**config.mk**
```make
export PLATFORM = asap7
export DESIGN_NAME = fetch_pc_unit
export DESIGN_NICKNAME = d
export VERILOG_FILES = /design/src/rtl/fetch_pc_unit.sv
export SDC_FILE = /design/constraint.sdc
export NUM_CORES = 1
export LEC_CHECK = 0
export BUFFER_PORTS_ARGS = -buffer_cell BUFx2_ASAP7_75t_R
export CAP_MARGIN = 25
export CORE_ASPECT_RATIO = 1.5
export CORE_MARGIN = 2
export CORE_UTILIZATION = 44
export CORNER = TC
export DETAILED_ROUTE_END_ITERATION = 10
export PLACE_DENSITY_LB_ADDON = 0.25
export SLEW_MARGIN = 20
export SYNTH_ARGS = -nofsm -noshare
export SYNTH_HDL_FRONTEND = slang
export SYNTH_SLANG_ARGS = --single-unit
```
**constraint.sdc**
```tcl
# times in ps, capacitances in fF
create_clock -name clk -period 785 [get_ports clk]
set_input_delay 196.25 -clock clk [delete_from_list [all_inputs] [get_ports clk]]
set_output_delay 196.25 -clock clk [all_outputs]
set_load 1 [all_outputs]
```
**src/rtl/fetch_pc_unit.sv**
```systemverilog
// fetch_pc_unit: fetch-stage next-PC generator with a direct-mapped BTB.
// Looks up the current PC in the BTB and combines a hit with the
// predictor's predict_taken to choose the next fetch address. It consumes
// resolved branches from EX, forwards them to the predictor, and redirects
// fetch with a flush on a mispredict.
// Optional feature macro: FETCH_PERF_CNT_EN (resolved-branch and mispredict
// counters); when undefined both counter ports are tied to zero.
module fetch_pc_unit #(
  parameter int unsigned     XLEN        = 32,
  parameter logic [XLEN-1:0] RESET_PC    = '0,
  parameter int unsigned     BTB_ENTRIES = 16
) (
  input  logic            clk,
  input  logic            reset_n,
  input  logic            stall,
  input  logic            predict_taken,
  output logic [XLEN-1:0] pc_out,
  output logic            pc_valid,
  output logic            pred_taken_out,
  output logic [XLEN-1:0] pred_target_out,
  input  logic            ex_branch_valid,
  input  logic [XLEN-1:0] ex_branch_pc,
  input  logic            ex_branch_taken,
  input  logic [XLEN-1:0] ex_branch_target,
  input  logic            ex_pred_taken,
  input  logic [XLEN-1:0] ex_pred_target,
  output logic            branch_request,
  output logic            branch_taken,
  output logic            flush,
  output logic [31:0]     branch_count,
  output logic [31:0]     mispredict_count
);

  localparam int unsigned IDX_W = $clog2(BTB_ENTRIES);
  localparam int unsigned TAG_W = XLEN - IDX_W - 2;

  logic [BTB_ENTRIES-1:0] btb_valid;
  logic [TAG_W-1:0]       btb_tag    [BTB_ENTRIES];
  logic [XLEN-3:0]        btb_target [BTB_ENTRIES];

  logic [IDX_W-1:0] lk_idx;
  logic [TAG_W-1:0] lk_tag;
  logic [IDX_W-1:0] wr_idx;
  logic             hit;
  logic [XLEN-1:0]  pc_plus4;
  logic [XLEN-1:0]  next_pc;
  logic             mispredict;

  // BTB lookup on the current fetch PC and prediction outputs
  always_comb begin
    lk_idx          = pc_out[IDX_W+1:2];
    lk_tag          = pc_out[XLEN-1:IDX_W+2];
    wr_idx          = ex_branch_pc[IDX_W+1:2];
    pc_plus4        = pc_out + XLEN'(4);
    hit             = btb_valid[lk_idx] && (btb_tag[lk_idx] == lk_tag);
    pred_taken_out  = hit && predict_taken;
    pred_target_out = hit ? {btb_target[lk_idx], 2'b00} : pc_plus4;
  end

  // Branch resolution: predictor update pass-through and mispredict detect
  always_comb begin
    branch_request = ex_branch_valid;
    branch_taken   = ex_branch_taken;
    mispredict     = ex_branch_valid &&
                     ((ex_branch_taken != ex_pred_taken) ||
                      (ex_branch_taken && ex_pred_taken &&
                       (ex_branch_target != ex_pred_target)));
    flush          = mispredict;
  end

  // Next-PC selection; the PC also holds during the first cycle out of
  // reset so that RESET_PC itself is presented as a valid fetch
  always_comb begin
    next_pc = pc_plus4;
    if (mispredict)
      next_pc = ex_branch_taken ? ex_branch_target : (ex_branch_pc + XLEN'(4));
    else if (stall || !pc_valid)
      next_pc = pc_out;
    else if (pred_taken_out)
      next_pc = pred_target_out;
  end

  // PC and fetch-valid registers
  always_ff @(posedge clk or negedge reset_n) begin
    if (!reset_n) begin
      pc_out   <= RESET_PC;
      pc_valid <= 1'b0;
    end else begin
      pc_out   <= next_pc;
      pc_valid <= 1'b1;
    end
  end

  // BTB valid bits: set on every taken resolution, cleared by reset
  always_ff @(posedge clk or negedge reset_n) begin
    if (!reset_n)
      btb_valid <= '0;
    else if (ex_branch_valid && ex_branch_taken)
      btb_valid[wr_idx] <= 1'b1;
  end

  // BTB tag/target storage; qualified by the valid bits, so no reset needed
  always_ff @(posedge clk) begin
    if (ex_branch_valid && ex_branch_taken) begin
      btb_tag[wr_idx]    <= ex_branch_pc[XLEN-1:IDX_W+2];
      btb_target[wr_idx] <= ex_branch_target[XLEN-1:2];
    end
  end

`ifdef FETCH_PERF_CNT_EN
  // Saturating resolved-branch and mispredict counters
  always_ff @(posedge clk or negedge reset_n) begin
    if (!reset_n) begin
      branch_count     <= '0;
      mispredict_count <= '0;
    end else begin
      if (ex_branch_valid && (branch_count != '1))
        branch_count <= branch_count + 32'd1;
      if (mispredict && (mispredict_count != '1))
        mispredict_count <= mispredict_count + 32'd1;
    end
  end
`else
  // Counters disabled: constant zero outputs
  always_comb begin
    branch_count     = '0;
    mispredict_count = '0;
  end
`endif

endmodule

```
==> results list, run 1 <==
- Smallest setup slack after layout: -66.3 ps
- Startpoint of the lowest-slack hold path: pc_out[0]
* Max frequency: between 1 and 1.5 GHz
- After clock tree synthesis, the clock-pin slew on the worst setup and hold paths is 23 ps.
- Total gr overflow: 0
* Max Cap Viol: 0
- IR drop worst, VDD: 5050 uV
- The repair_antennas step left the layout with diodes totalling 0.
* Final standard cell area without fillers: 743 um2
- Insertion delay of the later-clocked pin in the worst-skew pair: between 90 and 100 ps
- Number of top-level design ports: 236
* Avg Cell Area, Syn: 0.123 um2
- For this design the ratio of total power to cell area is approximately 7000 nW/um2.
* Setup slack of the most critical reg-to-reg path: 116 ps
- In the synthesized netlist, the number of instances is between 5000 and 6000.
- The post-synthesis compound-gate area fraction was 0.247.
- The mapped netlist covers 697 um2.
- Post-route ant nets: 0
- STA classifies the critical path startpoint as a flop.
* Iter 0 DRT Violations: about 1300
* Family with the most delay on the worst path: simple AND/OR/NAND/NOR gates
- The slowest stage of the critical path is the DFFASRHQNx1 cell.
* Root Buffer: BUFx16f
- DR pass1 iterations: 4
- Routed WL: 20.0 mm
- Maximum number of pins on one net before global-route repair: approximately 150
- Cell seen most often among critical-path stages: AO21x1
* Worst Reg-to-Reg Cells: 14
- Hold Path Stages: 1
- The synthesized design contains roughly 950 register bits.
- Counting along the longest clock path gives a buffer depth of 3.
- Global-route wire length before repair: approximately 28 mm
- Synthesized-area fraction occupied by and/or/nand/nor cells: 0.247
- Vias in the first global route: between 40000 and 50000
- Max Clock Skew: 9.74 ps
- The die is roughly 36 um wide.
- Compared with the post-synthesis result, the final layout area differs by 6.67%.
* Sequential share of the synthesized area: 0.402
- Measured along the y axis, the die boundary spans approximately 53 um.
* Share of final-layout standard cells stronger than drive strength 1: 0.221
* Maximum level of the CTS H-tree: 2
- Summing over every cut layer, the via total after detailed routing is ~50000.
- The core region is ~1600 um2.
* Failing checks: setup timing
* Unique cell type count in the Yosys netlist: slightly above 40
- Placed cell area: between 600 and 700 um2
* Remaining routing DRC violations: 0
- Once detailed placement completed, the half-perimeter wirelength came to ~13 mm.
* Ys Warns: 1
* Crit path arrival time: around 660 ps
- Tot GR Track Use: 0.118
* # clock sinks: around 950
* Critical path, cell by cell: BUFx10 -> BUFx16f -> AND2x2 -> AO21x1 -> AOI22x1 -> AO21x1 -> AND5x1 -> AND4x1 -> AND3x2 -> AND3x4 -> BUFx16f -> AND2x4 -> AO21x1 -> BUFx3
- In this run the worst path has a maximum fanout of 45.
- By area, the combinational part of the netlist is dominated by compound AO/OA/AOI/OAI gates.
- At the end of routability-driven placement, the weighted congestion stood at between 0.5 and 0.6.
- Of the total synthesized cell area, the portion taken by XOR and XNOR cells is 0.0161.
- Number of hold violations in the final report: 0
* Period minus WS final: between 800 and 900 ps
* Type of the worst min-delay path: flop to flop
- Unrepaired setup endpoints after global routing: yes
* Endpoints failing setup: 32
* Commonest cells after routing, fill and taps aside: 1167 x AO21x1, 896 x DFFHQNx1, 880 x NOR2x1
- Port Buffer Count: around 170
- Outcome: complete, but fails checks
* Buf/Inv on CP: 4
- Dividing the detail-routed via count by the number of cells gives 8.28.
* Area enclosed by the die boundary: between 1500 and 2000 um2
* Post-DR wirelength/cell: around 3.3 um
- Dividing the final minimum period by the clock period gives 1.08.
- Fin nets: ~5700
* CTS buffer count: slightly below 50
* Reg2Reg Launch Point: pc_out[2]
- Share of synthesized cell area in full adder, half adder and majority cells: 0
- Clock tree from TritonCTS: built
- Delay contributed by the slowest stage of the critical path: between 70 and 80 ps
- Worst slack at placement: about 11 ps
- The worst hold path terminates at pc_out[0].
- Pin slew with the least headroom to its limit: approximately 280 ps
* Crit path required time: about 600 ps
- Initial standard-cell utilization of the core: 0.445
- Fill cells in the final layout number 7776.
* Worst max-slew margin expressed relative to the limit: 0.118
- Summed over all cells, the static leakage comes to 598 nW.
- The worst setup path is captured at a primary output.
- The max-slew violation total from the final report came to 0.
* Most common cell after layout, fill and taps aside: AO21x1
- In this run the critical register-to-register path is captured at pc_out[11].
- The setup path with the least slack is of type flop to primary output.
- The floorplan has 179 rows.
cell type report:
cell class | instances | area [um2] | area share
multi-input combinational | 3743 | 359 | 0.483
sequential | 945 | 280 | 0.376
timing repair buffer | 387 | 41.3 | 0.0556
clock buffer | 79 | 26.4 | 0.0355
inverter | 379 | 16.9 | 0.0228
tap | 448 | 13.1 | 0.0176
tie | 114 | 4.99 | 0.00671
clock inverter | 12 | 1.85 | 0.00249
timing repair inverter | 1 | 0.0875 | 0.000118
cell families (layout without fill, tap and decap cells):
group | Yosys count | after routing
and+or+nand+nor | 1918 | 1918
AOI/OAI and AO/OA | 1755 | 1755
other | 2 | 114
DFF | 945 | 945
buffers and inverters | 992 | 858
xor gates and xnor gates | 70 | 70
how the worst max path moves through the flow:
stage               depth (start not counted)       from                  end  slack, ps
CTS                                        14  pc_out[3]  pred_target_out[11]        -43
floorplan                                  12  pc_out[2]  pred_target_out[31]         53
finish                                     14  pc_out[2]   pred_target_out[4]        -66
detailed placement                         13  pc_out[3]  pred_target_out[22]         11
global placement                           13  pc_out[3]   pred_target_out[9]         16
global route                               14  pc_out[2]   pred_target_out[4]        -66
registers in the layout, indices dropped and copies added (netlist names):
signal      count
btb_target    480
btb_valid      16
pc_valid        1
btb_tag       416
pc_out         32
metal layers:
| metal | up-vias | global-route usage | routed length [um] |
|---|---|---|---|
| M1 | 18600 | - | - |
| M2 | 28300 | 0.249 | 6900 |
| M3 | 3194 | 0.261 | 10300 |
| M4 | 417 | 0.0284 | 2050 |
| M5 | 2 | 0.0286 | 743 |
| M6 | 0 | 0 | 7 |
| M7 | - | 0 | 0 |
power by group:
group / leakage, nW / internal, mW / total (mW) / switching [mW]
Combinational: 340 / 0.897 / 1.67 / 0.772
Sequential: 214 / 1.97 / 2.24 / 0.266
Clock: 43.9 / 0.754 / 1.28 / 0.529
synthesized netlist by cell type (all sizes together):
master / count / area, um2
TIELO: 1 / 0.0437
AND3: 138 / 12.1
AND5: 13 / 1.52
OR5: 9 / 1.05
NAND2: 370 / 32.4
AOI22: 17 / 2.48
AOI21: 42 / 4.90
XOR2: 30 / 4.81
OA21: 73 / 7.45
OR3: 158 / 13.8
OA22: 3 / 0.437
DFFASRHQN: 49 / 18.6
AO33: 1 / 0.146
NOR2: 892 / 78.0
AND4: 49 / 5.00
AO31: 1 / 0.233
AO222: 1 / 0.175
OAI22: 8 / 1.17
NAND3: 14 / 2.25
XNOR2: 40 / 6.42
OR2: 30 / 2.62
AO221: 2 / 0.292
OR4: 32 / 3.27
NOR3: 18 / 2.89
AOI211: 15 / 2.62
AO21: 1170 / 102
OA33: 9 / 1.31
BUF: 613 / 44.7
DFFHQN: 896 / 261
TIEHI: 1 / 0.0437
INV: 379 / 16.6
OA211: 338 / 39.4
AO22: 32 / 4.20
OA31: 1 / 0.219
AO32: 1 / 0.117
AO211: 1 / 0.233
AND2: 195 / 17.1
OAI21: 40 / 4.67
worst reg2reg max path: stages (launching register included):
cell         delay [ps]
DFFASRHQNx1          71
BUFx10               36
BUFx16f              35
AND2x2               70
AO21x1               26
AOI22x1              27
AO21x1               25
AND5x1               41
AND4x1               38
AND3x2               36
BUFx3                30
AND4x1               46
BUFx3                55
INVx1                77
OA211x2              46
timing repair:
item,in CTS,in global routing
setup buffers,28,21
endpoints found under the setup margin,33,33
resized for setup,121,85
pin swaps,36,54
hold buffers,0,0
cloned,20,10
through the flow:
stage / hold WS, ps / utilization / cells / setup TNS, ps / power [mW]
4_1_cts: 57.2 / 0.471 / 6079 / -1175 / 5.16
3_3_place_gp: 56.7 / 0.446 / 5940 / 0 / 3.84
3_5_place_dp: 56.7 / 0.446 / 5940 / 0 / 3.85
5_1_grt: 58.2 / 0.475 / 6108 / -1918 / 5.31
6_report: 57.5 / 0.475 / 6108 / -1859 / 5.19
2_1_floorplan: 54.7 / - / 5794 / 0 / 3.62
No activity file was read; power rests on OpenSTA's default activity.
==> run 2: changes to the inputs <==
CORE_UTILIZATION = 35   (was 44)
clock period = 1080 ps   (was 785 ps; I/O delays follow)
==> run 2 against run 1 <==
The run now ends clean. Critical path type unchanged. Wire length hardly changed. Final cell count is 1.1% lower. Via count is 2.7% lower. Combinational power is 32% lower. Sequential cell count stayed put. Highest routed layer is now M5. Non-clock buffer count is 130 lower. Sequential power is 27% lower. Worst hold slack hardly changed.
==> results list, run 2 (synthesis gave the netlist of run 1 again) <==
- M4 WL post-DR: 1.44 mm (-30%)
- The number of max-capacitance violations reported is 0 (unchanged).
- Max frequency: 0.950 GHz
- Worst Path Max Fanout: 88 (+96%)
* Crit path capture type: primary output
- The cell leakage power is 565 nW (-5.6%).
- DR pass1 iterations: 5 (+1)
- The worst reg-to-reg path cell count is 14 (unchanged).
* Critical path type: flop to primary output
- Placeable Area: 1970 um2 (+26%)
* Cell Pwr Density: 5130 nW/um2 (-27%)
- Buffer levels on the longest clock path: 3 (unchanged)
- The starting density of the core was 0.353 (-0.0917).
- Following the worst setup path forward leads to its endpoint at pred_target_out[31].
* Post-Route Utilization: 0.367 (-0.107)
- The clock tree skew after final layout was 13.4 ps (+3.63 ps).
- Final Max Slew Viols: 0 (unchanged)
- The register-to-register setup slack was 362 ps (+245 ps).
- Post-DR wirelength/cell: 3.32 um (+1.2%)
- The worst register-to-register path ends at pc_out[11].
- The amount of wire on M3 after detailed routing is 10.3 mm (-0.76%).
- Period utilization: 0.974
- The count of antenna-violating nets left after detailed routing came to 0 (unchanged).
* Crit path required time: 810 ps (+221 ps)
* Number of filler instances in the final layout: 9434 (+21%)
- The first-pass GRT wire length came to 28.0 mm (+0.68%).
- Area enclosed by the die boundary: 2370 um2 (+23%)
* Critical Path Start Type: flop
- Period minus WS final: between 1000 and 1500 ps
- Chip Height: 58.6 um (+11%)
- Total number of vias: 49200 (-2.7%)
- The data arrival at the endpoint of the critical path was 782 ps (+127 ps).
- The detailed placer's ending HPWL came to 12.6 mm (-0.76%).
* Routed WL: 20.1 mm (about the same)
- The level count of the clock H-tree is 2 (unchanged).
* Worst max-slew margin expressed relative to the limit: 0.251 (+0.134)
* Port Buffer Count: 171 (unchanged)
- The total area of multi-input combinational cells was 356 um2 (-0.90%).
- Unrepaired setup endpoints after global routing: no
- The post-placement setup slack was 125 ps (+115 ps).
* Commonest cells after routing, fill and taps aside: 1169 x AO21x1, 896 x DFFHQNx1, 892 x NOR2x1
- The initial detailed-routing violation count is 1112 (-17%).
- # clock sinks: 945 (unchanged)
* Timing startpoint of the critical path: pc_out[3]
- M2 wire length: 7.52 mm (+9.0%)
- Insertion delay of the later-clocked pin in the worst-skew pair: 100 ps (+2 ps)
* Clock slew at the register clock pins of the worst setup and hold paths: 18 ps (-4 ps)
- Register containing the most flip-flops in the final layout: btb_target
* Total gr overflow: 0 (unchanged)
* Number of top-level design ports: 236 (unchanged)
- The global router's overall resource usage came to 0.0975 (-0.0200).
- The worst path setup slack after routing came to 27.6 ps (+93.9 ps).
- The final weighted congestion of routability-driven global placement was 0.587 (-2.1%).
- Remaining routing DRC violations: 0 (unchanged)
- Outcome: finished, final reports clean
- The startpoint identified for the worst register-to-register timing path is pc_out[2].
- The count of standard-cell rows is 201 (+12%).
- Most common cell after layout, fill and taps aside: AO21x1
* Area growth syn-to-layout: 3.97%
* IR drop worst, VDD: 1920 uV (-62%)
* Pin slew with the least headroom to its limit: 240 ps (-42.7 ps)
- Antenna cells: 0 (unchanged)
- Type of the worst min-delay path: flop to flop
- In this run the clock root is driven by a BUFx16f.
- The footprint of the flip-flops and latches was 280 um2 (unchanged).
- Setup TNS: 0 ps (+1859 ps)
* Biggest regs: btb_target (480), btb_tag (416), pc_out (32)
- Die X: 40.4 um (+11%)
- Share of final-layout standard cells stronger than drive strength 1: 0.196 (-0.0250)
* Endpoints failing setup: 0 (-100%)
- The count of final hold-check violations is 0 (unchanged).
* Maximum number of pins on one net before global-route repair: 174 (+15%)
- Number of hold buffers added after CTS: 0 (unchanged)
- Average via count per standard cell: 8.15 (-1.6%)
- The number of global-route vias before repair was 42800 (-0.64%).
* Fin nets: 5595 (-2.2%)
* Clock tree from TritonCTS: built
- Max FFs per register: 480 (unchanged)
- The number of buffers created by CTS came to 52 (+6.1%).
==> run 2: how the worst min path moves through the flow <==
stage | startpoint | to | slack, ps | cells after the start
2_1_floorplan | btb_valid[1] | btb_valid[1] | 55 | 1
3_3_place_gp | pc_out[0] | pc_out[0] | 57 | 1
3_5_place_dp | pc_out[1] | pc_out[1] | 57 | 1
4_1_cts | pc_out[1] | pc_out[1] | 57 | 1
5_1_grt | pc_out[1] | pc_out[1] | 59 | 1
6_report | pc_out[1] | pc_out[1] | 57 | 1
==> run 2: critical path, stage by stage, from the launching register on <==
cell         delay [ps]
DFFASRHQNx1          85
BUFx10               53
OR5x1                72
OR5x1                75
OR4x1                59
OR5x1                61
OR3x1                46
OR5x1                63
OR3x1                40
XNOR2x2              36
NOR2x1               11
AO21x2               35
BUFx2                23
==> run 2: routing by layer <==
metal | global-route usage | part of all wire | up-vias
M6 | 0 | 0 | 0
M3 | 0.215 | 0.51 | 2459
M7 | 0 | 0 | -
M2 | 0.213 | 0.38 | 28000
M4 | 0.0163 | 0.072 | 357
M5 | 0.0262 | 0.042 | 0
M1 | - | - | 18400
==> run 2: what timing repair did <==
action,in CTS,in global routing
setup buffers,0,1
resized for setup,0,2
endpoints found under the setup margin,0,2
==> run 2: per-stage QoR <==
stage / instance area (um2) / hold WS [ps] / power, mW / std cells
after floorplan: 702 / 54.7 / 2.63 / 5794
after global placement: 693 / 56.9 / 2.79 / 5933
after detailed placement: 693 / 57.3 / 2.79 / 5933
after CTS: 722 / 57.0 / 3.72 / 6030
after global routing: 725 / 59.1 / 3.81 / 6038
final: 725 / 57.4 / 3.71 / 6038
==> run 2: layout make-up <==
type                    count  share of cell area
clock buffers              82              0.0372
clock inverters            15             0.00189
inverters                 379              0.0231
multi-input cells        3743               0.491
flip-flops and latches    945               0.386
well taps                 503              0.0202
tie cells                 114             0.00688
repair buffers            257              0.0335
==> run 2: where the power goes <==
| group | internal [mW] | switching (mW) | total (mW) |
|---|---|---|---|
| clock network | 0.558 | 0.385 | 0.943 |
| registers | 1.43 | 0.196 | 1.63 |
| logic | 0.604 | 0.536 | 1.14 |
==> run 3: changes to the inputs <==
==> constraint.sdc (replaced) <==
# times in ps, capacitances in fF
create_clock -name clk -period 1080 [get_ports clk]
set_input_delay 54 -clock clk [delete_from_list [all_inputs] [get_ports clk]]
set_output_delay 54 -clock clk [all_outputs]
set_load 1 [all_outputs]
==> run 3 against run 2 <==
Combinational power hardly changed. Clock-buffer cell count is 4 higher. Critical endpoint is now pred_target_out[15]. Sequential power hardly changed. Die area stayed put. Worst setup slack better by 130 ps. Highest routed layer is now M7. Clock power is 1% lower. Final cell count is 0.26% higher.
==> results list, run 3 (synthesis gave the netlist of run 1 again) <==
- Outcome: finished, final reports clean
- The worst hold slack across all endpoints is 16.6 ps (-40.9 ps).
- The worst path setup slack after routing was 159 ps (+131 ps).
* DR pass1 iterations: 4 (-1)
* Crit path required time: 1026 ps (+216 ps)
* Routed WL: 20.0 mm (-0.40%)
* IR drop worst, VDD: 1770 uV (-8.0%)
* Total number of vias: 49200 (-0.0061%)
* Pin slew with the least headroom to its limit: 310 ps (+70.1 ps)
- The post-placement setup slack is 297 ps (+172 ps).
- The number of flip-flops under the largest register name came to 480 (unchanged).
- Counting flops per register, the top entry is btb_target.
* Setup slack of the most critical reg-to-reg path: 294 ps (-67 ps)
- The number of max-capacitance violations reported was 0 (unchanged).
- The area of the placeable core came to 1970 um2 (unchanged).
- The layout cell share with drive strength beyond 1 was 0.198 (+0.00232).
- The count of standard-cell rows was 201 (unchanged).
* Type of the worst min-delay path: input port to flop
* Family with the most delay on the worst path: simple AND/OR/NAND/NOR gates
- Port Buffer Count: 171 (unchanged)
- The summed negative setup slack over all endpoints was 0 ps (unchanged).
- Total gr overflow: 0 (unchanged)
- Period minus WS final: 921 ps (-131 ps)
* Cell Pwr Density: 5120 nW/um2 (-0.11%)
* CTS resizes: 0 (unchanged)
- The final antenna diode count is 0 (unchanged).
- Buffer levels on the longest clock path: 3 (unchanged)
- Vias in the first global route: 42500 (-0.86%)
- By startpoint and endpoint, the worst setup path is classified as flop to primary output.
* Critical Path Start Type: flop
- Most common cell after layout, fill and taps aside: AO21x1
* RD Place Congestion: 0.583 (-0.68%)
- The cell sitting at the root of the clock tree is a BUFx16f.
- Global-route wire length before repair: 27.8 mm (-0.73%)
- The starting density of the core came to 0.353 (unchanged).
- Iter 0 DRT Violations: 1075 (-3.3%)
- The switching power was 1.11 mW (-0.81%).
* Max frequency: 1.09 GHz (+14%)
- The later-pin clock latency in the skew report came to 99 ps (about the same).
* Crit path arrival time: 867 ps (+85 ps)
* Fin nets: 5613 (+0.32%)
- The internal power is 2.60 mW (+0.11%).
- Worst Path Max Fanout: 90 (+2.3%)
* Timing startpoint of the critical path: pc_out[2]
* Number of top-level design ports: 236 (unchanged)
* Area enclosed by the die boundary: 2370 um2 (unchanged)
* Area occupied by registers: 280 um2 (unchanged)
* Buf/Inv on CP: 5 (+3)
- Multi-input gate area: 356 um2 (unchanged)
- Post-DR wirelength/cell: 3.30 um (-0.66%)
- The number of buffers created by CTS is 51 (-1.9%).
* Portion of total power attributed to sequential cells: 0.440 (about the same)
* Non-Filler Instances: 6054 (+0.26%)
* Commonest cells after routing, fill and taps aside: 1169 x AO21x1, 896 x DFFHQNx1, 892 x NOR2x1
* Number of hold violations in the final report: 0 (unchanged)
* Max Clock Skew: 12.4 ps (-0.953 ps)
- Clock tree from TritonCTS: built
- Crit path capture type: primary output
- The global router's overall resource usage is 0.0969 (-0.000625).
* Clock slew at the register clock pins of the worst setup and hold paths: 19 ps (about the same)
* Part of the total power dissipated in combinational logic: 0.308 (about the same)
* Number of filler instances in the final layout: 9419 (-0.16%)
- The number of placed instances, taps included was 5924 (-0.15%).
- The final setup violation count is 0 (unchanged).
- Post-Route Utilization: 0.367 (about the same)
- The worst slew margin relative to its limit was 0.0320 (-0.219).
- Delay contributed by the slowest stage of the critical path: 89 ps (+4 ps)
- The final routed DRC violation total was 0 (unchanged).
- Biggest regs: btb_target (480), btb_tag (416), pc_out (32)
- The count of antenna-violating nets left after detailed routing was 0 (unchanged).
- The worst reg-to-reg path cell count is 13 (-1).
- In this run the critical register-to-register path is launched from pc_out[2].
* Maximum level of the CTS H-tree: 2 (unchanged)
- Stages on worst setup path: 14 (+2)
* Final standard cell area without fillers: 724 um2 (about the same)
- The post-layout total power was 3.71 mW (-0.17%).
- Critical path, cell by cell: BUFx6f -> BUFx10 -> BUFx24 -> OA211x2 -> OR3x1 -> AOI211x1 -> OR4x1 -> AND5x1 -> AND3x1 -> AND3x1 -> BUFx3 -> NOR2x1 -> AO21x1 -> BUFx2
- Dpl hpwl: 12.5 mm (-0.70%)
- Area growth syn-to-layout: 3.91% (about the same)
- The placed standard-cell area came to 692 um2 (-0.21%).
* Die X: 40.4 um (unchanged)
- The die span in y is 58.6 um (unchanged).
- # clock sinks: 945 (unchanged)
- Period utilization: 0.853 (-0.122)
- Capturing element of the worst setup path: pred_target_out[15]
- Unrepaired setup endpoints after global routing: no
- The clock share of power is 0.252 (-0.002).
- Average via count per standard cell: 8.13 (-0.27%)
* Cell seen most often among critical-path stages: AND3x1
- In this run the critical register-to-register path is captured at pc_out[13].
* Highest-delay cell along the critical path: OA211x2
* Maximum number of pins on one net before global-route repair: 142 (-18%)
- Sw frac: 0.299 (-0.00192)
* Final Max Slew Viols: 0 (unchanged)
* Static Leak: 560 nW (-0.87%)
==> run 3: changes by cell type in the layout (fill, tap and decap cells not counted) <==
cell     delta
BUFx4f      +1
INVx8       -2
BUFx16f     +1
BUFx4       +1
BUFx6f      -8
BUFx2      +32
BUFx12f     -2
INVx5       -2
BUFx24      -2
INVx3       -2
INVx6       -1
==> run 3: power by group through the flow <==
stage               Combinational, mW  Sequential, mW  Clock [mW]
global placement                 1.12            1.66           0
global route                     1.19            1.64       0.968
finish                           1.14            1.63       0.932
detailed placement               1.13            1.66           0
floorplan                       0.995            1.63           0
CTS                              1.13            1.63       0.938
==> run 3: worst min path at each step <==
stage	startpoint	end	slack (ps)	depth (start not counted)
finish	ex_branch_target[11]	btb_target[14][9]	17	2
global route	ex_branch_pc[10]	btb_tag[0][4]	9	2
CTS	ex_branch_target[22]	btb_target[14][20]	0.09	2
detailed placement	btb_valid[1]	btb_valid[1]	57	1
global placement	btb_valid[1]	btb_valid[1]	57	1
floorplan	reset_n	btb_valid[0]	33	0
==> run 3: what timing repair did <==
item	in CTS	in global routing
endpoints found under the setup margin	0	0
setup buffers	0	0
hold buffers	31	0
hold endpoints to repair	262	0
==> run 3: area by class of cell <==
class | count | area share
flip-flops and latches | 945 | 0.386
tie cells | 114 | 0.00689
well taps | 503 | 0.0203
repair buffers | 276 | 0.0336
multi-input cells | 3743 | 0.491
clock inverters | 8 | 0.000846
inverters | 379 | 0.0231
clock buffers | 86 | 0.0376
==> run 3: worst register-to-register path: cells and delay by family (launching register included) <==
family | cells | stage delay, ps
AO/OA/AOI/OAI | 4 | 257
buffers and inverters | 4 | 240
flip-flops | 1 | 80
AND/OR/NAND/NOR | 5 | 190
==> run 3: metal layers <==
layer | up-vias | part of all wire | track usage | wire length (um)
M6 | 2 | 0.00025 | 0.000233 | 5
M4 | 360 | 0.077 | 0.0168 | 1550
M2 | 27800 | 0.37 | 0.210 | 7310
M1 | 18400 | - | - | -
M5 | 2 | 0.037 | 0.0244 | 743
M3 | 2641 | 0.52 | 0.215 | 10300
M7 | - | 0.0021 | 0.00172 | 41
